`src/rtl/wfc_pkg.sv`:
```
// ---------------------------------------------------------------------------
// wfc_pkg
// Shared definitions for the weight fetch controller:
//   - wfc_state_e    : controller state encoding (IDLE/FETCH/DRAIN/DONE)
//   - FIFO_DEPTH     : number of output buffer entries (also the read credit)
//   - fifo_cnt_width : width needed to hold an occupancy of 0..depth
// ---------------------------------------------------------------------------
package wfc_pkg;

  typedef enum logic [1:0] {
    IDLE  = 2'd0,
    FETCH = 2'd1,
    DRAIN = 2'd2,
    DONE  = 2'd3
  } wfc_state_e;

  localparam int FIFO_DEPTH = 4;

  // Occupancy counter width: must represent the full value 'depth', not just depth-1.
  function automatic int fifo_cnt_width(input int depth);
    return $clog2(depth + 1);
  endfunction

endpackage

```
`src/rtl/wfc_if.sv`:
```
// ---------------------------------------------------------------------------
// wfc_if
// Weight word stream between the fetch controller and the PE array.
//   w_valid : word available (source -> sink)
//   w_ready : sink accepts word (sink -> source)
//   w_data  : weight word
//   w_last  : final word of the command
// Modports: master = stream source (controller), slave = stream sink.
// ---------------------------------------------------------------------------
interface wfc_if #(
  parameter int DATA_WIDTH = 32
);
  logic                  w_valid;
  logic                  w_ready;
  logic [DATA_WIDTH-1:0] w_data;
  logic                  w_last;

  modport master (output w_valid, output w_data, output w_last, input w_ready);
  modport slave  (input w_valid, input w_data, input w_last, output w_ready);
endinterface

```
`src/rtl/wfc_fifo.sv`:
```
// ---------------------------------------------------------------------------
// wfc_fifo
// Synchronous FIFO_DEPTH-entry buffer for {last, weight} words.
// Ports:
//   clk, rst : clock, asynchronous active-high reset
//   push/din : write request and data (accepted if not full, or full with pop)
//   pop/dout : read request; dout shows the head entry
//   full, empty, count : occupancy status
// A push and pop in the same cycle on a full FIFO both take effect.
// ---------------------------------------------------------------------------
module wfc_fifo
  import wfc_pkg::*;
#(
  parameter int WIDTH = 33
) (
  input  logic                                  clk,
  input  logic                                  rst,
  input  logic                                  push,
  input  logic [WIDTH-1:0]                      din,
  input  logic                                  pop,
  output logic [WIDTH-1:0]                      dout,
  output logic                                  full,
  output logic                                  empty,
  output logic [fifo_cnt_width(FIFO_DEPTH)-1:0] count
);

  localparam int PTR_W = $clog2(FIFO_DEPTH);
  localparam int CNT_W = fifo_cnt_width(FIFO_DEPTH);

  logic [WIDTH-1:0] mem_r [FIFO_DEPTH];
  logic [PTR_W-1:0] wr_ptr_r;
  logic [PTR_W-1:0] rd_ptr_r;
  logic [CNT_W-1:0] count_r;
  logic             do_push_s;
  logic             do_pop_s;

  assign full      = (count_r == CNT_W'(FIFO_DEPTH));
  assign empty     = (count_r == {CNT_W{1'b0}});
  assign count     = count_r;
  assign dout      = mem_r[rd_ptr_r];
  assign do_pop_s  = pop && !empty;
  assign do_push_s = push && (!full || do_pop_s);

  // Storage, pointers and occupancy counter.
  always_ff @(posedge clk or posedge rst) begin
    if (rst) begin
      for (int i = 0; i < FIFO_DEPTH; i++) begin
        mem_r[i] <= {WIDTH{1'b0}};
      end
      wr_ptr_r <= {PTR_W{1'b0}};
      rd_ptr_r <= {PTR_W{1'b0}};
      count_r  <= {CNT_W{1'b0}};
    end else begin
      if (do_push_s) begin
        mem_r[wr_ptr_r] <= din;
        wr_ptr_r        <= wr_ptr_r + PTR_W'(1'b1);
      end
      if (do_pop_s) begin
        rd_ptr_r <= rd_ptr_r + PTR_W'(1'b1);
      end
      case ({do_push_s, do_pop_s})
        2'b10:   count_r <= count_r + CNT_W'(1'b1);
        2'b01:   count_r <= count_r - CNT_W'(1'b1);
        default: count_r <= count_r;
      endcase
    end
  end

endmodule

```
`src/rtl/weight_fetch_ctrl.sv`:
```
// ---------------------------------------------------------------------------
// weight_fetch_ctrl
// Sequences reads from one of NUM_BLOCKS weight ROMs (one-cycle registered
// read latency) and streams the words to the PE array. Reads are issued only
// while buffered + in-flight words < FIFO_DEPTH, so the ROM never runs ahead
// of the consumer.
// Ports:
//   clk, rst      : clock, asynchronous active-high reset
//   start         : command strobe (honoured in IDLE only)
//   blk_sel       : ROM select, sampled with start
//   base_addr     : first word address, sampled with start
//   word_cnt      : words per pass (0 = empty command), sampled with start
//   rep_cnt       : passes minus one (present only with WFC_REPEAT_EN)
//   rom_en        : one-hot ROM read enable
//   rom_addr      : ROM read address (shared)
//   rom_data      : concatenated ROM outputs, block i at [i*DATA_WIDTH +: DATA_WIDTH]
//   w             : weight stream source (wfc_if.master)
//   busy          : high in FETCH and DRAIN
//   done          : one-cycle completion pulse
// Build option: define WFC_REPEAT_EN to enable multi-pass replay via rep_cnt.
// ---------------------------------------------------------------------------
module weight_fetch_ctrl
  import wfc_pkg::*;
#(
  parameter int ADDR_WIDTH = 8,
  parameter int DATA_WIDTH = 32,
  parameter int NUM_BLOCKS = 4,
  parameter int REP_WIDTH  = 8
) (
  input  logic                             clk,
  input  logic                             rst,
  input  logic                             start,
  input  logic [$clog2(NUM_BLOCKS)-1:0]    blk_sel,
  input  logic [ADDR_WIDTH-1:0]            base_addr,
  input  logic [ADDR_WIDTH-1:0]            word_cnt,
`ifdef WFC_REPEAT_EN
  input  logic [REP_WIDTH-1:0]             rep_cnt,
`endif
  output logic [NUM_BLOCKS-1:0]            rom_en,
  output logic [ADDR_WIDTH-1:0]            rom_addr,
  input  logic [NUM_BLOCKS*DATA_WIDTH-1:0] rom_data,
  wfc_if.master                            w,
  output logic                             busy,
  output logic                             done
);

  localparam int BLK_W = $clog2(NUM_BLOCKS);
  localparam int CNT_W = fifo_cnt_width(FIFO_DEPTH);
  localparam int FW    = DATA_WIDTH + 1;

  wfc_state_e            state_r, state_n;
  logic [BLK_W-1:0]      blk_r;
  logic [ADDR_WIDTH-1:0] base_r, cnt_r, idx_r;
  logic [REP_WIDTH-1:0]  rep_r, pass_r, rep_in_s;

  logic [BLK_W-1:0]      cur_blk_s;
  logic [ADDR_WIDTH-1:0] cur_base_s, cur_cnt_s, cur_idx_s;
  logic [REP_WIDTH-1:0]  cur_rep_s, cur_pass_s;
  logic                  wrap_s, final_s, issue_s, load_s;
  logic                  credit_ok_s, drain_done_s, pop_s;
  logic [CNT_W:0]        occ_s;
  logic [NUM_BLOCKS-1:0] rom_en_n_s;

  logic [NUM_BLOCKS-1:0] rom_en_r;
  logic [ADDR_WIDTH-1:0] rom_addr_r;
  logic                  s1_v_r, s1_last_r, s2_v_r, s2_last_r;
  logic [BLK_W-1:0]      s1_blk_r, s2_blk_r;
  logic                  busy_r, done_r;

  logic                  fifo_push_s, fifo_full_s, fifo_empty_s;
  logic [FW-1:0]         fifo_din_s, fifo_dout_s;
  logic [CNT_W-1:0]      fifo_count_s;

`ifdef WFC_REPEAT_EN
  assign rep_in_s = rep_cnt;
`else
  assign rep_in_s = {REP_WIDTH{1'b0}};
`endif

  // In IDLE the command comes straight from the ports so the first read can
  // issue on the same edge that accepts start; afterwards from the latches.
  always_comb begin
    if (state_r == IDLE) begin
      cur_blk_s  = blk_sel;
      cur_base_s = base_addr;
      cur_cnt_s  = word_cnt;
      cur_rep_s  = rep_in_s;
      cur_idx_s  = {ADDR_WIDTH{1'b0}};
      cur_pass_s = {REP_WIDTH{1'b0}};
    end else begin
      cur_blk_s  = blk_r;
      cur_base_s = base_r;
      cur_cnt_s  = cnt_r;
      cur_rep_s  = rep_r;
      cur_idx_s  = idx_r;
      cur_pass_s = pass_r;
    end
  end

  assign wrap_s  = (cur_idx_s == (cur_cnt_s - ADDR_WIDTH'(1'b1)));
  assign final_s = wrap_s && (cur_pass_s == cur_rep_s);

  // Every word not yet handed to the consumer holds one credit.
  assign occ_s        = {1'b0, fifo_count_s} + (CNT_W+1)'(s1_v_r) + (CNT_W+1)'(s2_v_r);
  assign credit_ok_s  = (occ_s < (CNT_W+1)'(FIFO_DEPTH));
  assign pop_s        = !fifo_empty_s && w.w_ready;
  // Leave DRAIN on the edge of the final handshake so done follows it directly.
  assign drain_done_s = !s1_v_r && !s2_v_r &&
                        (fifo_empty_s || ((fifo_count_s == CNT_W'(1'b1)) && pop_s));

  // Next-state and read-issue decisions.
  always_comb begin
    state_n = state_r;
    issue_s = 1'b0;
    load_s  = 1'b0;
    case (state_r)
      IDLE: begin
        if (start) begin
          load_s = 1'b1;
          if (word_cnt == {ADDR_WIDTH{1'b0}}) begin
            state_n = DONE;
          end else begin
            issue_s = 1'b1;
            state_n = final_s ? DRAIN : FETCH;
          end
        end else begin
          state_n = IDLE;
        end
      end
      FETCH: begin
        if (credit_ok_s) begin
          issue_s = 1'b1;
          state_n = final_s ? DRAIN : FETCH;
        end else begin
          state_n = FETCH;
        end
      end
      DRAIN:   state_n = drain_done_s ? DONE : DRAIN;
      DONE:    state_n = IDLE;
      default: state_n = IDLE;
    endcase
  end

  // One-hot enable for the selected ROM on an issuing cycle.
  always_comb begin
    rom_en_n_s = {NUM_BLOCKS{1'b0}};
    for (int i = 0; i < NUM_BLOCKS; i++) begin
      rom_en_n_s[i] = issue_s && (cur_blk_s == BLK_W'(i));
    end
  end

  // State register with registered busy/done decoded from the next state.
  always_ff @(posedge clk or posedge rst) begin
    if (rst) begin
      state_r <= IDLE;
      busy_r  <= 1'b0;
      done_r  <= 1'b0;
    end else begin
      state_r <= state_n;
      busy_r  <= (state_n == FETCH) || (state_n == DRAIN);
      done_r  <= (state_n == DONE);
    end
  end

  // Command latches and word/pass counters; idx wraps to 0 at each pass end.
  always_ff @(posedge clk or posedge rst) begin
    if (rst) begin
      blk_r  <= {BLK_W{1'b0}};
      base_r <= {ADDR_WIDTH{1'b0}};
      cnt_r  <= {ADDR_WIDTH{1'b0}};
      rep_r  <= {REP_WIDTH{1'b0}};
      idx_r  <= {ADDR_WIDTH{1'b0}};
      pass_r <= {REP_WIDTH{1'b0}};
    end else begin
      if (load_s) begin
        blk_r  <= blk_sel;
        base_r <= base_addr;
        cnt_r  <= word_cnt;
        rep_r  <= rep_in_s;
      end
      if (issue_s) begin
        if (wrap_s) begin
          idx_r  <= {ADDR_WIDTH{1'b0}};
          pass_r <= cur_pass_s + REP_WIDTH'(1'b1);
        end else begin
          idx_r  <= cur_idx_s + ADDR_WIDTH'(1'b1);
          pass_r <= cur_pass_s;
        end
      end
    end
  end

  // Read pipeline: stage 1 = ROM request, stage 2 = ROM output register.
  always_ff @(posedge clk or posedge rst) begin
    if (rst) begin
      rom_en_r   <= {NUM_BLOCKS{1'b0}};
      rom_addr_r <= {ADDR_WIDTH{1'b0}};
      s1_v_r     <= 1'b0;
      s1_blk_r   <= {BLK_W{1'b0}};
      s1_last_r  <= 1'b0;
      s2_v_r     <= 1'b0;
      s2_blk_r   <= {BLK_W{1'b0}};
      s2_last_r  <= 1'b0;
    end else begin
      rom_en_r <= rom_en_n_s;
      if (issue_s) begin
        rom_addr_r <= cur_base_s + cur_idx_s;
      end
      s1_v_r    <= issue_s;
      s1_blk_r  <= cur_blk_s;
      s1_last_r <= issue_s && final_s;
      s2_v_r    <= s1_v_r;
      s2_blk_r  <= s1_blk_r;
      s2_last_r <= s1_last_r;
    end
  end

  // Credits guarantee space; the full check only keeps the FIFO self-consistent.
  assign fifo_push_s = s2_v_r && (!fifo_full_s || pop_s);
  assign fifo_din_s  = {s2_last_r, rom_data[s2_blk_r*DATA_WIDTH +: DATA_WIDTH]};

  wfc_fifo #(
    .WIDTH (FW)
  ) u_fifo (
    .clk   (clk),
    .rst   (rst),
    .push  (fifo_push_s),
    .din   (fifo_din_s),
    .pop   (pop_s),
    .dout  (fifo_dout_s),
    .full  (fifo_full_s),
    .empty (fifo_empty_s),
    .count (fifo_count_s)
  );

  assign rom_en    = rom_en_r;
  assign rom_addr  = rom_addr_r;
  assign busy      = busy_r;
  assign done      = done_r;
  // Head entry is only meaningful while valid; show zeros otherwise.
  assign w.w_valid = !fifo_empty_s;
  assign w.w_data  = fifo_empty_s ? {DATA_WIDTH{1'b0}} : fifo_dout_s[DATA_WIDTH-1:0];
  assign w.w_last  = !fifo_empty_s && fifo_dout_s[DATA_WIDTH];

endmodule

```
`src/flat_wrapper.sv`:
```
// flat-port wrapper written by rule: the top's interface ports become plain ports
module weight_fetch_ctrl_flat import wfc_pkg::*;
#(
  parameter int ADDR_WIDTH = 8,
  parameter int DATA_WIDTH = 32,
  parameter int NUM_BLOCKS = 4,
  parameter int REP_WIDTH  = 8
)
  (clk, rst, start, blk_sel, base_addr, word_cnt, rom_en, rom_addr, rom_data, busy, done, w_w_valid, w_w_data, w_w_last, w_w_ready);
  wfc_if #(.DATA_WIDTH(DATA_WIDTH)) w_i ();
  input  logic clk;
  input  logic rst;
  input  logic start;
  input  logic [$clog2(NUM_BLOCKS)-1:0] blk_sel;
  input  logic [ADDR_WIDTH-1:0] base_addr;
  input  logic [ADDR_WIDTH-1:0] word_cnt;
  output logic [NUM_BLOCKS-1:0] rom_en;
  output logic [ADDR_WIDTH-1:0] rom_addr;
  input  logic [NUM_BLOCKS*DATA_WIDTH-1:0] rom_data;
  output logic busy;
  output logic done;
  output wire logic [$bits(w_i.w_valid)-1:0] w_w_valid;
  output wire logic [$bits(w_i.w_data)-1:0] w_w_data;
  output wire logic [$bits(w_i.w_last)-1:0] w_w_last;
  input wire logic [$bits(w_i.w_ready)-1:0] w_w_ready;
  assign w_w_valid = w_i.w_valid;
  assign w_w_data = w_i.w_data;
  assign w_w_last = w_i.w_last;
  assign w_i.w_ready = w_w_ready;
  weight_fetch_ctrl #(.ADDR_WIDTH(ADDR_WIDTH), .DATA_WIDTH(DATA_WIDTH), .NUM_BLOCKS(NUM_BLOCKS), .REP_WIDTH(REP_WIDTH)) u_core (.clk(clk), .rst(rst), .start(start), .blk_sel(blk_sel), .base_addr(base_addr), .word_cnt(word_cnt), .rom_en(rom_en), .rom_addr(rom_addr), .rom_data(rom_data), .w(w_i), .busy(busy), .done(done));
endmodule
```
`config.mk`:
```
export PLATFORM = ihp-sg13g2
export DESIGN_NAME = weight_fetch_ctrl_flat
export DESIGN_NICKNAME = d
export VERILOG_FILES = /design/src/rtl/wfc_pkg.sv /design/src/rtl/wfc_if.sv /design/src/rtl/wfc_fifo.sv /design/src/rtl/weight_fetch_ctrl.sv /design/src/flat_wrapper.sv
export SDC_FILE = /design/constraint.sdc
export NUM_CORES = 1
export LEC_CHECK = 0
export ABC_CLOCK_PERIOD_IN_PS = 3300
export BUFFER_PORTS_ARGS = -buffer_cell sg13g2_buf_2
export CAP_MARGIN = 20
export CORE_UTILIZATION = 26
export CTS_CLUSTER_DIAMETER = 100
export DETAILED_ROUTE_END_ITERATION = 8
export MAX_ROUTING_LAYER = Metal4
export PLACE_DENSITY = 0.52
export SLEW_MARGIN = 20
export SYNTH_ARGS = -nofsm -noshare
export SYNTH_HDL_FRONTEND = slang
export SYNTH_HIERARCHICAL = 1
export SYNTH_SLANG_ARGS = --single-unit
```
`constraint.sdc`:
```
create_clock -name clk -period 3.3 [get_ports clk]
set_input_delay 0.33 -clock clk [delete_from_list [all_inputs] [get_ports clk]]
set_output_delay 0.33 -clock clk [all_outputs]
set_load 0.02 [all_outputs]
```
==> impl_metrics.tcl, run 1 <==
set metrics [dict create \
    synth_area_leader_cell "dfrbpq_1" \
    track_usage 0.0770 \
    hold_violations 0 \
    synth_seq_cells 197 \
    sw_frac_of_total 0.280 \
    slew_headroom 0.682 \
    p_comb_frac 0.387 \
    powerDensity_mw_per_mm2 544 \
    peakVddDrop_v 0.00511 \
    rsz0062_at_grt "false" \
    drt_iter0_markers 282 \
    worst_slew_pin_slew_ps 798 \
    crit_required_ps 3550 \
    post-dp-hpwl_um 31500 \
    netlist_area_mm2 0.0193 \
    clock_latency_ps 380 \
    numPortBuffers 197 \
    cts_resized 0 \
    die_y_um 307 \
    criticalPathCategory "flop to flop" \
    cts_sinks 197 \
    cts_tree "done" \
    nNetsFinal 1283 \
    layout.cells.non_filler 1136 \
    clkTransAtPathRegs_ps 30 \
    leakage_nw 3320 \
    htreeDepth 5 \
    cts.hold.buffers_added 0 \
    start_util 0.264 \
    p_total_mw 12.3 \
    min_period_over_period 0.719 \
    crit_path_max_fanout 8 \
    synth.lib_cells_used.distinct 35 \
    synth_ff_type "dfrbpq_1" \
    fmax_mhz 422 \
    syn2layout_area_growth_pct 16.7 \
    drv_fanout 1 \
    vias 7450 \
    synth_common_cells "197 x dfrbpq_1, 160 x mux2_1, 65 x mux4_1, 37 x buf_1" \
    n_fill_cell 4654 \
    start_kind "flop" \
    post_cts.repair.setup_buffers 0 \
    dp.cells 1082 \
    remaining_drc_errors 0 \
    wl_per_cell_um 36.1 \
    drv_slew 0 \
    fin_tns_setup_ps 0 \
    yosysSeqAreaShare 0.500 \
    gp_congestion 0.668 \
    yosys_warnings 5 \
    failed_checks "max-fanout violations" \
    dieArea_mm2 0.0945 \
    drtAntennaViolNets 0 \
    netlist.area_leader.share 0.500 \
    power_switching_mw 3.44 \
    io_pins 198 \
    synth_most_common_cell "dfrbpq_1" \
    root_buffer "buf_8" \
    cts.path.max_buffers 3 \
    syn-num-nets 1002 \
    first_global_vias 8392 \
    die_x_um 307 \
    skew_ps 16.7 \
    grt_overflow 0 \
    intPower_mw 8.82 \
    drv_cap 0 \
    numCtsBuffers 49 \
    grt_pass1_wl_um 61300 \
    status "finished, violations left" \
    antenna_found_initial 0 \
    num_rows 71 \
    whs_ps 158 \
    wl_um 41000 \
    design.core.area_mm2 0.0730 \
    drive_gt1_frac 0.230 \
    synthTopCellsByArea "dfrbpq_1 50%, mux2_1 15%, mux4_1 13%, buf_8 2.2%, o21ai_1 1.7%" \
    critPathArrivalTime_ps 2620 \
    synth_cells 852 \
    well_tap_count 0 \
    vias_per_cell 6.56 \
    end_kind "flop" \
    hp-class "primary input to flop" \
    post-route-min-period_ps 2370 \
    avgSynthCellArea_um2 22.7 \
    finalSetupViolCount 0 \
    first_pass_iters 4 \
    pwr-share-clk 0.180 \
    p_seq_frac 0.433 \
    diodes 0 \
    grt_max_degree 17 \
]
path summary, 6_finish.rpt:
check | startpoint | endpoint | slack [ps] | depth (start not counted)
min in group asynchronous | rst | u_core/s2_last_r | 280 | 2
worst min register to register | u_core/s1_blk_r[0] | u_core/s2_blk_r[0] | 190 | 0
max in group asynchronous | rst | u_core/u_fifo/mem_r[48] | 2120 | 6
worst min-delay path | blk_sel[0] | u_core/blk_r[0] | 160 | 2
worst max-delay path | u_core/state_r[1] | u_core/pass_r[2] | 930 | 10
worst max register to register | u_core/state_r[1] | u_core/pass_r[2] | 930 | 10
layer usage:
layer / track usage / routed length (um) / vias up
Metal1: - / - / 3890
Metal2: 0.122 / 20100 / 3521
Metal5: - / 0 / -
Metal4: 0.00108 / 357 / 0
Metal3: 0.102 / 20500 / 39
area by class of cell:
type | count | area (um^2) | area share
clock inverter | 5 | 27.2 | 0.00121
timing repair buffer | 301 | 2560 | 0.114
multi-input combinational | 556 | 8630 | 0.383
clock buffer | 49 | 1500 | 0.0668
inverter | 28 | 152 | 0.00677
sequential | 197 | 9650 | 0.429
flip-flops by register name, summed over array words and instances, names as in the netlist, 2 cells and up:
signal and flops:
u_core/state_r 2, u_core/idx_r 8, u_core/s1_blk_r 2, u_core/u_fifo/count 3, u_core/u_fifo/rd_ptr_r 2, u_core/u_fifo/wr_ptr_r 2, u_core/cnt_r 8, u_core/s2_blk_r 2
u_core/rom_en 4, u_core/rom_addr 8, u_core/u_fifo/mem_r 132, u_core/pass_r 8, u_core/base_r 8, u_core/blk_r 2
critical path: stages, from the launching register on:
cell and delay (ps):
dfrbpq_1 250, or2_1 190, buf_1 190, mux2_2 230, nor3_1 140, mux2_1 190, o21ai_1 340, and2_1 220
buf_1 190, nand4_1 170, xor2_1 130
stage by stage:
step	area [um^2]	util	worst slack [ps]
floorplan	19300	-	390
global placement	21000	0.287	1070
detailed placement	21000	0.287	957
CTS	22500	0.308	946
global route	22500	0.308	748
finish	22500	0.308	929
power by group through the flow:
stage,clock network [mW],logic (mW),registers (mW)
3_5_place_dp,0,4.81,5.34
6_report,2.21,4.74,5.30
5_1_grt,2.34,5.19,5.41
2_1_floorplan,0,3.80,5.13
4_1_cts,2.24,4.84,5.32
3_3_place_gp,0,4.79,5.34
logic make-up after synthesis:
| kind of cell | after synthesis | share of synthesized area |
|---|---|---|
| buffers and inverters | 99 | 0.0530 |
| AO/OA/AOI/OAI | 86 | 0.0449 |
| multiplexers | 226 | 0.280 |
| flip-flops | 197 | 0.500 |
| XOR/XNOR | 27 | 0.0203 |
| AND/OR/NAND/NOR | 217 | 0.102 |
placed cells by master (no fill, tap or decap), types with 21 or more instances in the layout:
cell type,n
nor2_1,36
buf_8,33
inv_1,33
dfrbpq_1,197
nor3_1,21
buf_2,206
mux4_1,65
nand2_1,34
o21ai_1,36
mux2_1,160
buf_1,95
a21oi_1,28
nor2b_1,35
(Power assumes the default switching activity.)
==> run 2, diff against run 1 <==
--- a/config.mk
+++ b/config.mk
@@ -5,14 +5,14 @@
 export SDC_FILE = /design/constraint.sdc
 export NUM_CORES = 1
 export LEC_CHECK = 0
-export ABC_CLOCK_PERIOD_IN_PS = 3300
+export ABC_CLOCK_PERIOD_IN_PS = 2100
 export BUFFER_PORTS_ARGS = -buffer_cell sg13g2_buf_2
 export CAP_MARGIN = 20
 export CORE_UTILIZATION = 26
 export CTS_CLUSTER_DIAMETER = 100
 export DETAILED_ROUTE_END_ITERATION = 8
 export MAX_ROUTING_LAYER = Metal4
-export PLACE_DENSITY = 0.52
+export PLACE_DENSITY = 0.54
 export SLEW_MARGIN = 20
 export SYNTH_ARGS = -nofsm -noshare
 export SYNTH_HDL_FRONTEND = slang
==> constraint.sdc (replaced) <==
create_clock -name clk -period 2.1 [get_ports clk]
set_input_delay 0.21 -clock clk [delete_from_list [all_inputs] [get_ports clk]]
set_output_delay 0.21 -clock clk [all_outputs]
set_load 0.02 [all_outputs]
==> run 2 against run 1 <==
The run still ends with max-fanout violations unresolved. Sequential share of layout area fell by 0.43 points. Sequential cell count did not move. First-iteration DRC count rose by 5.3%. Highest routed layer unchanged.
==> impl_metrics.tcl, run 2 (synthesized netlist as in run 1, its figures left out) <==
set metrics [dict create \
    status "finished, violations left" \
    failed_checks "max-fanout violations" \
    drt_iter0_markers 297 \
    cpMaxStageDelayCell "dfrbpq_1" \
    fin_ws_ps 204 \
    largest_reg_flops 132 \
    critical_path.max_stage_delay_ps 230 \
    grt_max_degree 17 \
    cts_tree "done" \
    drv_slew 0 \
    place_ws_ps 49.6 \
    design.core.area_mm2 0.0730 \
    diodes 0 \
    criticalPathCategory "flop to flop" \
    root_buffer "buf_8" \
    cts.path.max_buffers 3 \
    track_usage 0.0764 \
    wl_um 40700 \
    worst_slew_pin_slew_ps 428 \
    crit_chain "or2_1, buf_1, a21o_1, mux2_1, a22oi_1, nor4_2, buf_2, and2_1, buf_1, a21oi_1, a221oi_1" \
    slew_headroom 0.829 \
    hp-class "primary input to flop" \
    htreeDepth 5 \
    layout_commonest_cell "buf_2" \
    die_y_um 307 \
    dieArea_mm2 0.0945 \
    min_period_over_period 0.903 \
    first_pass_iters 4 \
    crit_path_max_fanout 8 \
    skew_ps 10.2 \
    top_layer_used "Metal4" \
    fmax_mhz 527 \
    post-dp-hpwl_um 30900 \
    most-common-layout-cells "207 x buf_2, 197 x dfrbpq_1, 160 x mux2_1" \
    drive_gt1_frac 0.232 \
    layout.cells.non_filler 1157 \
    whs_path_depth 2 \
    reg2regPathDepth 11 \
    vias 7479 \
    remaining_drc_errors 0 \
    seqCellArea_mm2 0.00965 \
    clkTransAtPathRegs_ps 30 \
    top_register "u_core/u_fifo/mem_r" \
    finalSetupViolCount 0 \
    grt_overflow 0 \
    cts.hold.buffers_added 0 \
    antenna_found_initial 0 \
    fin_tns_setup_ps 0 \
    crit_required_ps 2330 \
    first_global_vias 8387 \
    die_x_um 307 \
    route.metal3.wl_um 19800 \
    nNetsFinal 1304 \
    numPortBuffers 197 \
    rsz0062_at_grt "false" \
    well_tap_count 0 \
    vias_per_cell 6.46 \
    start_util 0.264 \
    drv_cap 0 \
    post-route-min-period_ps 1900 \
    dp.cells 1097 \
    whs_ps 35.6 \
    syn2layout_area_growth_pct 17.9 \
    num_rows 71 \
    wl_metal4_um 244 \
    powerDensity_mw_per_mm2 853 \
    path_common_cell "buf_1" \
    drtAntennaViolNets 0 \
    critPathArrivalTime_ps 2130 \
    leakage_nw 3300 \
    grt_pass1_wl_um 61000 \
    cts_sinks 197 \
    io_pins 198 \
    wl_per_cell_um 35.1 \
    numCtsBuffers 49 \
    peakVddDrop_v 0.0133 \
    clock_latency_ps 380 \
    hold_violations 0 \
    end_kind "flop" \
    gp_congestion 0.663 \
    multi_input_area_mm2 0.00863 \
    n_fill_cell 4685 \
    drv_fanout 1 \
    start_kind "flop" \
    drt-metal2-wl_um 20600 \
]
run 2: where the power goes:
part / switching, mW / total [mW] / internal [mW]
combinational: 3.49 / 7.63 / 4.14
clock: 1.21 / 3.49 / 2.27
sequential: 0.741 / 8.29 / 7.55
total: 5.44 / 19.4 / 14.0
run 2: path summary, 6_finish.rpt:
path | from | end | slack, ps
hold reg to reg | u_core/s1_blk_r[1] | u_core/s2_blk_r[1] | 190
hold / removal | base_addr[1] | u_core/base_r[1] | 40
setup reg to reg | u_core/state_r[0] | u_core/pass_r[0] | 200
min in group asynchronous | rst | u_core/rom_addr[6] | 180
max in group asynchronous | rst | u_core/u_fifo/mem_r[36] | 1340
setup / recovery | u_core/state_r[0] | u_core/pass_r[0] | 200
run 2: per-layer routing:
layer,vias to the layer above,GRT usage
Metal5,-,-
Metal2,3489,0.125
Metal3,58,0.0987
Metal4,0,0
Metal1,3932,-
run 2: what timing repair did:
item | 4_1_cts | 5_1_grt
hold endpoints to repair | 0 | 0
setup endpoints to repair | 0 | 43
setup buffers | 0 | 6
gates resized for setup | 0 | 2
run 2: critical path: cells and delay by family (launching register included):
kind / cells / cell delay [ps]
compound gates: 4 / 410
flops: 1 / 230
buf+inv: 3 / 480
mux: 1 / 100
simple gates: 3 / 530
run 2: area by class of cell:
| class | instances | area share |
|---|---|---|
| Clock buffer | 49 | 0.0661 |
| Clock inverter | 5 | 0.00120 |
| Inverter | 28 | 0.00678 |
| Multi-Input combinational cell | 556 | 0.380 |
| Sequential cell | 197 | 0.424 |
| Timing Repair Buffer | 322 | 0.122 |
run 2: stage by stage:
stage | util | total power [mW] | area, um^2
CTS | 0.311 | 19.5 | 22700
global route | 0.311 | 20.4 | 22700
floorplan | - | 14.0 | 19300
detailed placement | 0.290 | 16.0 | 21200
finish | 0.311 | 19.4 | 22700
global placement | 0.290 | 15.9 | 21200
==> run 3, diff against run 2 <==
--- a/config.mk
+++ b/config.mk
@@ -5,14 +5,14 @@
 export SDC_FILE = /design/constraint.sdc
 export NUM_CORES = 1
 export LEC_CHECK = 0
-export ABC_CLOCK_PERIOD_IN_PS = 2100
+export ABC_CLOCK_PERIOD_IN_PS = 2000
 export BUFFER_PORTS_ARGS = -buffer_cell sg13g2_buf_2
 export CAP_MARGIN = 20
 export CORE_UTILIZATION = 26
 export CTS_CLUSTER_DIAMETER = 100
 export DETAILED_ROUTE_END_ITERATION = 8
 export MAX_ROUTING_LAYER = Metal4
-export PLACE_DENSITY = 0.54
+export PLACE_DENSITY = 0.52
 export SLEW_MARGIN = 20
 export SYNTH_ARGS = -nofsm -noshare
 export SYNTH_HDL_FRONTEND = slang
==> constraint.sdc (replaced) <==
create_clock -name clk -period 2 [get_ports clk]
set_input_delay 0.2 -clock clk [delete_from_list [all_inputs] [get_ports clk]]
set_output_delay 0.2 -clock clk [all_outputs]
set_load 0.02 [all_outputs]
==> run 3 against run 2 <==
The flow still finishes with violations (max-fanout violations). Sequential power grew 5.2%. Clock skew increased by 11 ps. Global-route usage grew 0.13 points. Largest power group unchanged. Highest routed layer unchanged.
==> impl_metrics.tcl, run 3 (synthesized netlist as in run 1, its figures left out) <==
set metrics [dict create \
    top_register "u_core/u_fifo/mem_r" \
    p_seq_frac 0.427 \
    hp-class "primary input to flop" \
    remaining_drc_errors 0 \
    wl_um 41400 \
    most-common-layout-cells "226 x buf_2, 197 x dfrbpq_1, 160 x mux2_1" \
    critPathArrivalTime_ps 2070 \
    route.metal3.wl_um 20400 \
    numCtsBuffers 49 \
    grt_overflow 0 \
    first_pass_iters 4 \
    design.core.area_mm2 0.0730 \
    die_y_um 307 \
    min_period_over_period 0.920 \
    p_comb_frac 0.396 \
    worst_slew_pin_slew_ps 461 \
    drtAntennaViolNets 0 \
    drt-metal2-wl_um 20700 \
    intPower_mw 14.7 \
    cts_sinks 197 \
    first_global_vias 8428 \
    antenna_found_initial 0 \
    well_tap_count 0 \
    slew_headroom 0.816 \
    layout_commonest_cell "buf_2" \
    fmax_mhz 544 \
    post-route-min-period_ps 1840 \
    status "finished, violations left" \
    pwr-share-clk 0.177 \
    criticalPathCategory "flop to flop" \
    start_kind "flop" \
    fin_tns_setup_ps 0 \
    whs_path_depth 2 \
    clock_latency_ps 390 \
    leakage_nw 3290 \
    numPortBuffers 197 \
    drv_slew 0 \
    crit_path_max_fanout 8 \
    reg2regPathDepth 12 \
    track_usage 0.0777 \
    num_rows 71 \
    wl_metal4_um 332 \
    crit_required_ps 2230 \
    root_buffer "buf_8" \
    wl_per_cell_um 35.6 \
    peakVddDrop_v 0.0121 \
    vias_per_cell 6.52 \
    drv_cap 0 \
    vias 7584 \
    drv_fanout 1 \
    drt_iter0_markers 313 \
    drive_gt1_frac 0.253 \
    power_switching_mw 5.71 \
    failed_checks "max-fanout violations" \
    post-dp-hpwl_um 31700 \
    syn2layout_area_growth_pct 18.5 \
    diodes 0 \
    finalSetupViolCount 0 \
    largest_reg_flops 132 \
    powerDensity_mw_per_mm2 893 \
    end_kind "flop" \
    die_x_um 307 \
    start_util 0.264 \
    grt_max_degree 17 \
    grt_pass1_wl_um 61600 \
    sw_frac_of_total 0.280 \
    gp_congestion 0.685 \
    skew_ps 21.7 \
    layout.cells.non_filler 1164 \
    dp.cells 1098 \
    cts.path.max_buffers 3 \
    nNetsFinal 1311 \
    dieArea_mm2 0.0945 \
    cts_tree "done" \
    hold_violations 0 \
    rsz0062_at_grt "false" \
    htreeDepth 5 \
    clkTransAtPathRegs_ps 30 \
    io_pins 198 \
]
[run 3: what timing repair did]
action                                  CTS  global route
setup buffers                             0            11
gates resized for setup                   2            10
pin swaps                                 0             2
hold buffers                              0             1
hold endpoints to repair                  0             1
endpoints found under the setup margin   16            34
[run 3: final cells by class]
| type | instances | area (um^2) |
|---|---|---|
| clock buffers | 49 | 1500 |
| clock inverters | 5 | 27.2 |
| repair buffers | 329 | 2860 |
| fillers | 4680 | 50200 |
| flip-flops and latches | 197 | 9650 |
| multi-input cells | 556 | 8660 |
| inverters | 28 | 154 |
[run 3: power groups by stage]
stage,registers (mW),clock network (mW),logic (mW)
final,8.72,3.62,8.08
after floorplan,8.45,0,6.28
after detailed placement,8.79,0,8.08
after global routing,8.89,3.84,8.81
after CTS,8.75,3.68,8.12
after global placement,8.78,0,8.05
[run 3: critical path, stage by stage, from the launching register on]
cell and delay [ps]:
dfrbpq_1 210, buf_1 130, nor4_2 190, a21oi_2 80, nor3_2 130, mux2_1 180
o21ai_1 130, buf_2 120, buf_1 70, and2_2 160, buf_1 130, a21oi_1 70
a221oi_1 90
[run 3: stage by stage]
step           setup slack [ps]  hold slack (ps)  utilization  power [mW]  instance area [um^2]
6_report                    160             30.4        0.313        20.4                 22900
5_1_grt                    8.24             1.65        0.313        21.5                 22900
4_1_cts                    3.51             17.3        0.311        20.6                 22700
3_5_place_dp               20.9              184        0.290        16.9                 21200
3_3_place_gp               69.6              186        0.290        16.8                 21200
2_1_floorplan               340              184            -        14.7                 19300
[run 3: final timing paths]
check / start / endpoint / slack [ps]
hold / removal: blk_sel[0] / u_core/blk_r[0] / 30
setup reg to reg: u_core/state_r[1] / u_core/pass_r[0] / 160
max in group asynchronous: rst / u_core/u_fifo/mem_r[57] / 1210
min in group asynchronous: rst / u_core/u_fifo/mem_r[11] / 280
setup / recovery: u_core/state_r[1] / u_core/pass_r[0] / 160
hold reg to reg: u_core/s1_blk_r[1] / u_core/s2_blk_r[1] / 190
[run 3: layer usage]
metal   GRT usage  share of wire  vias to the layer above
Metal1          -              -                     3949
Metal2      0.127           0.50                     3563
Metal3      0.101           0.49                       72
Metal4          0         0.0080                        0
Metal5          -              0                        -
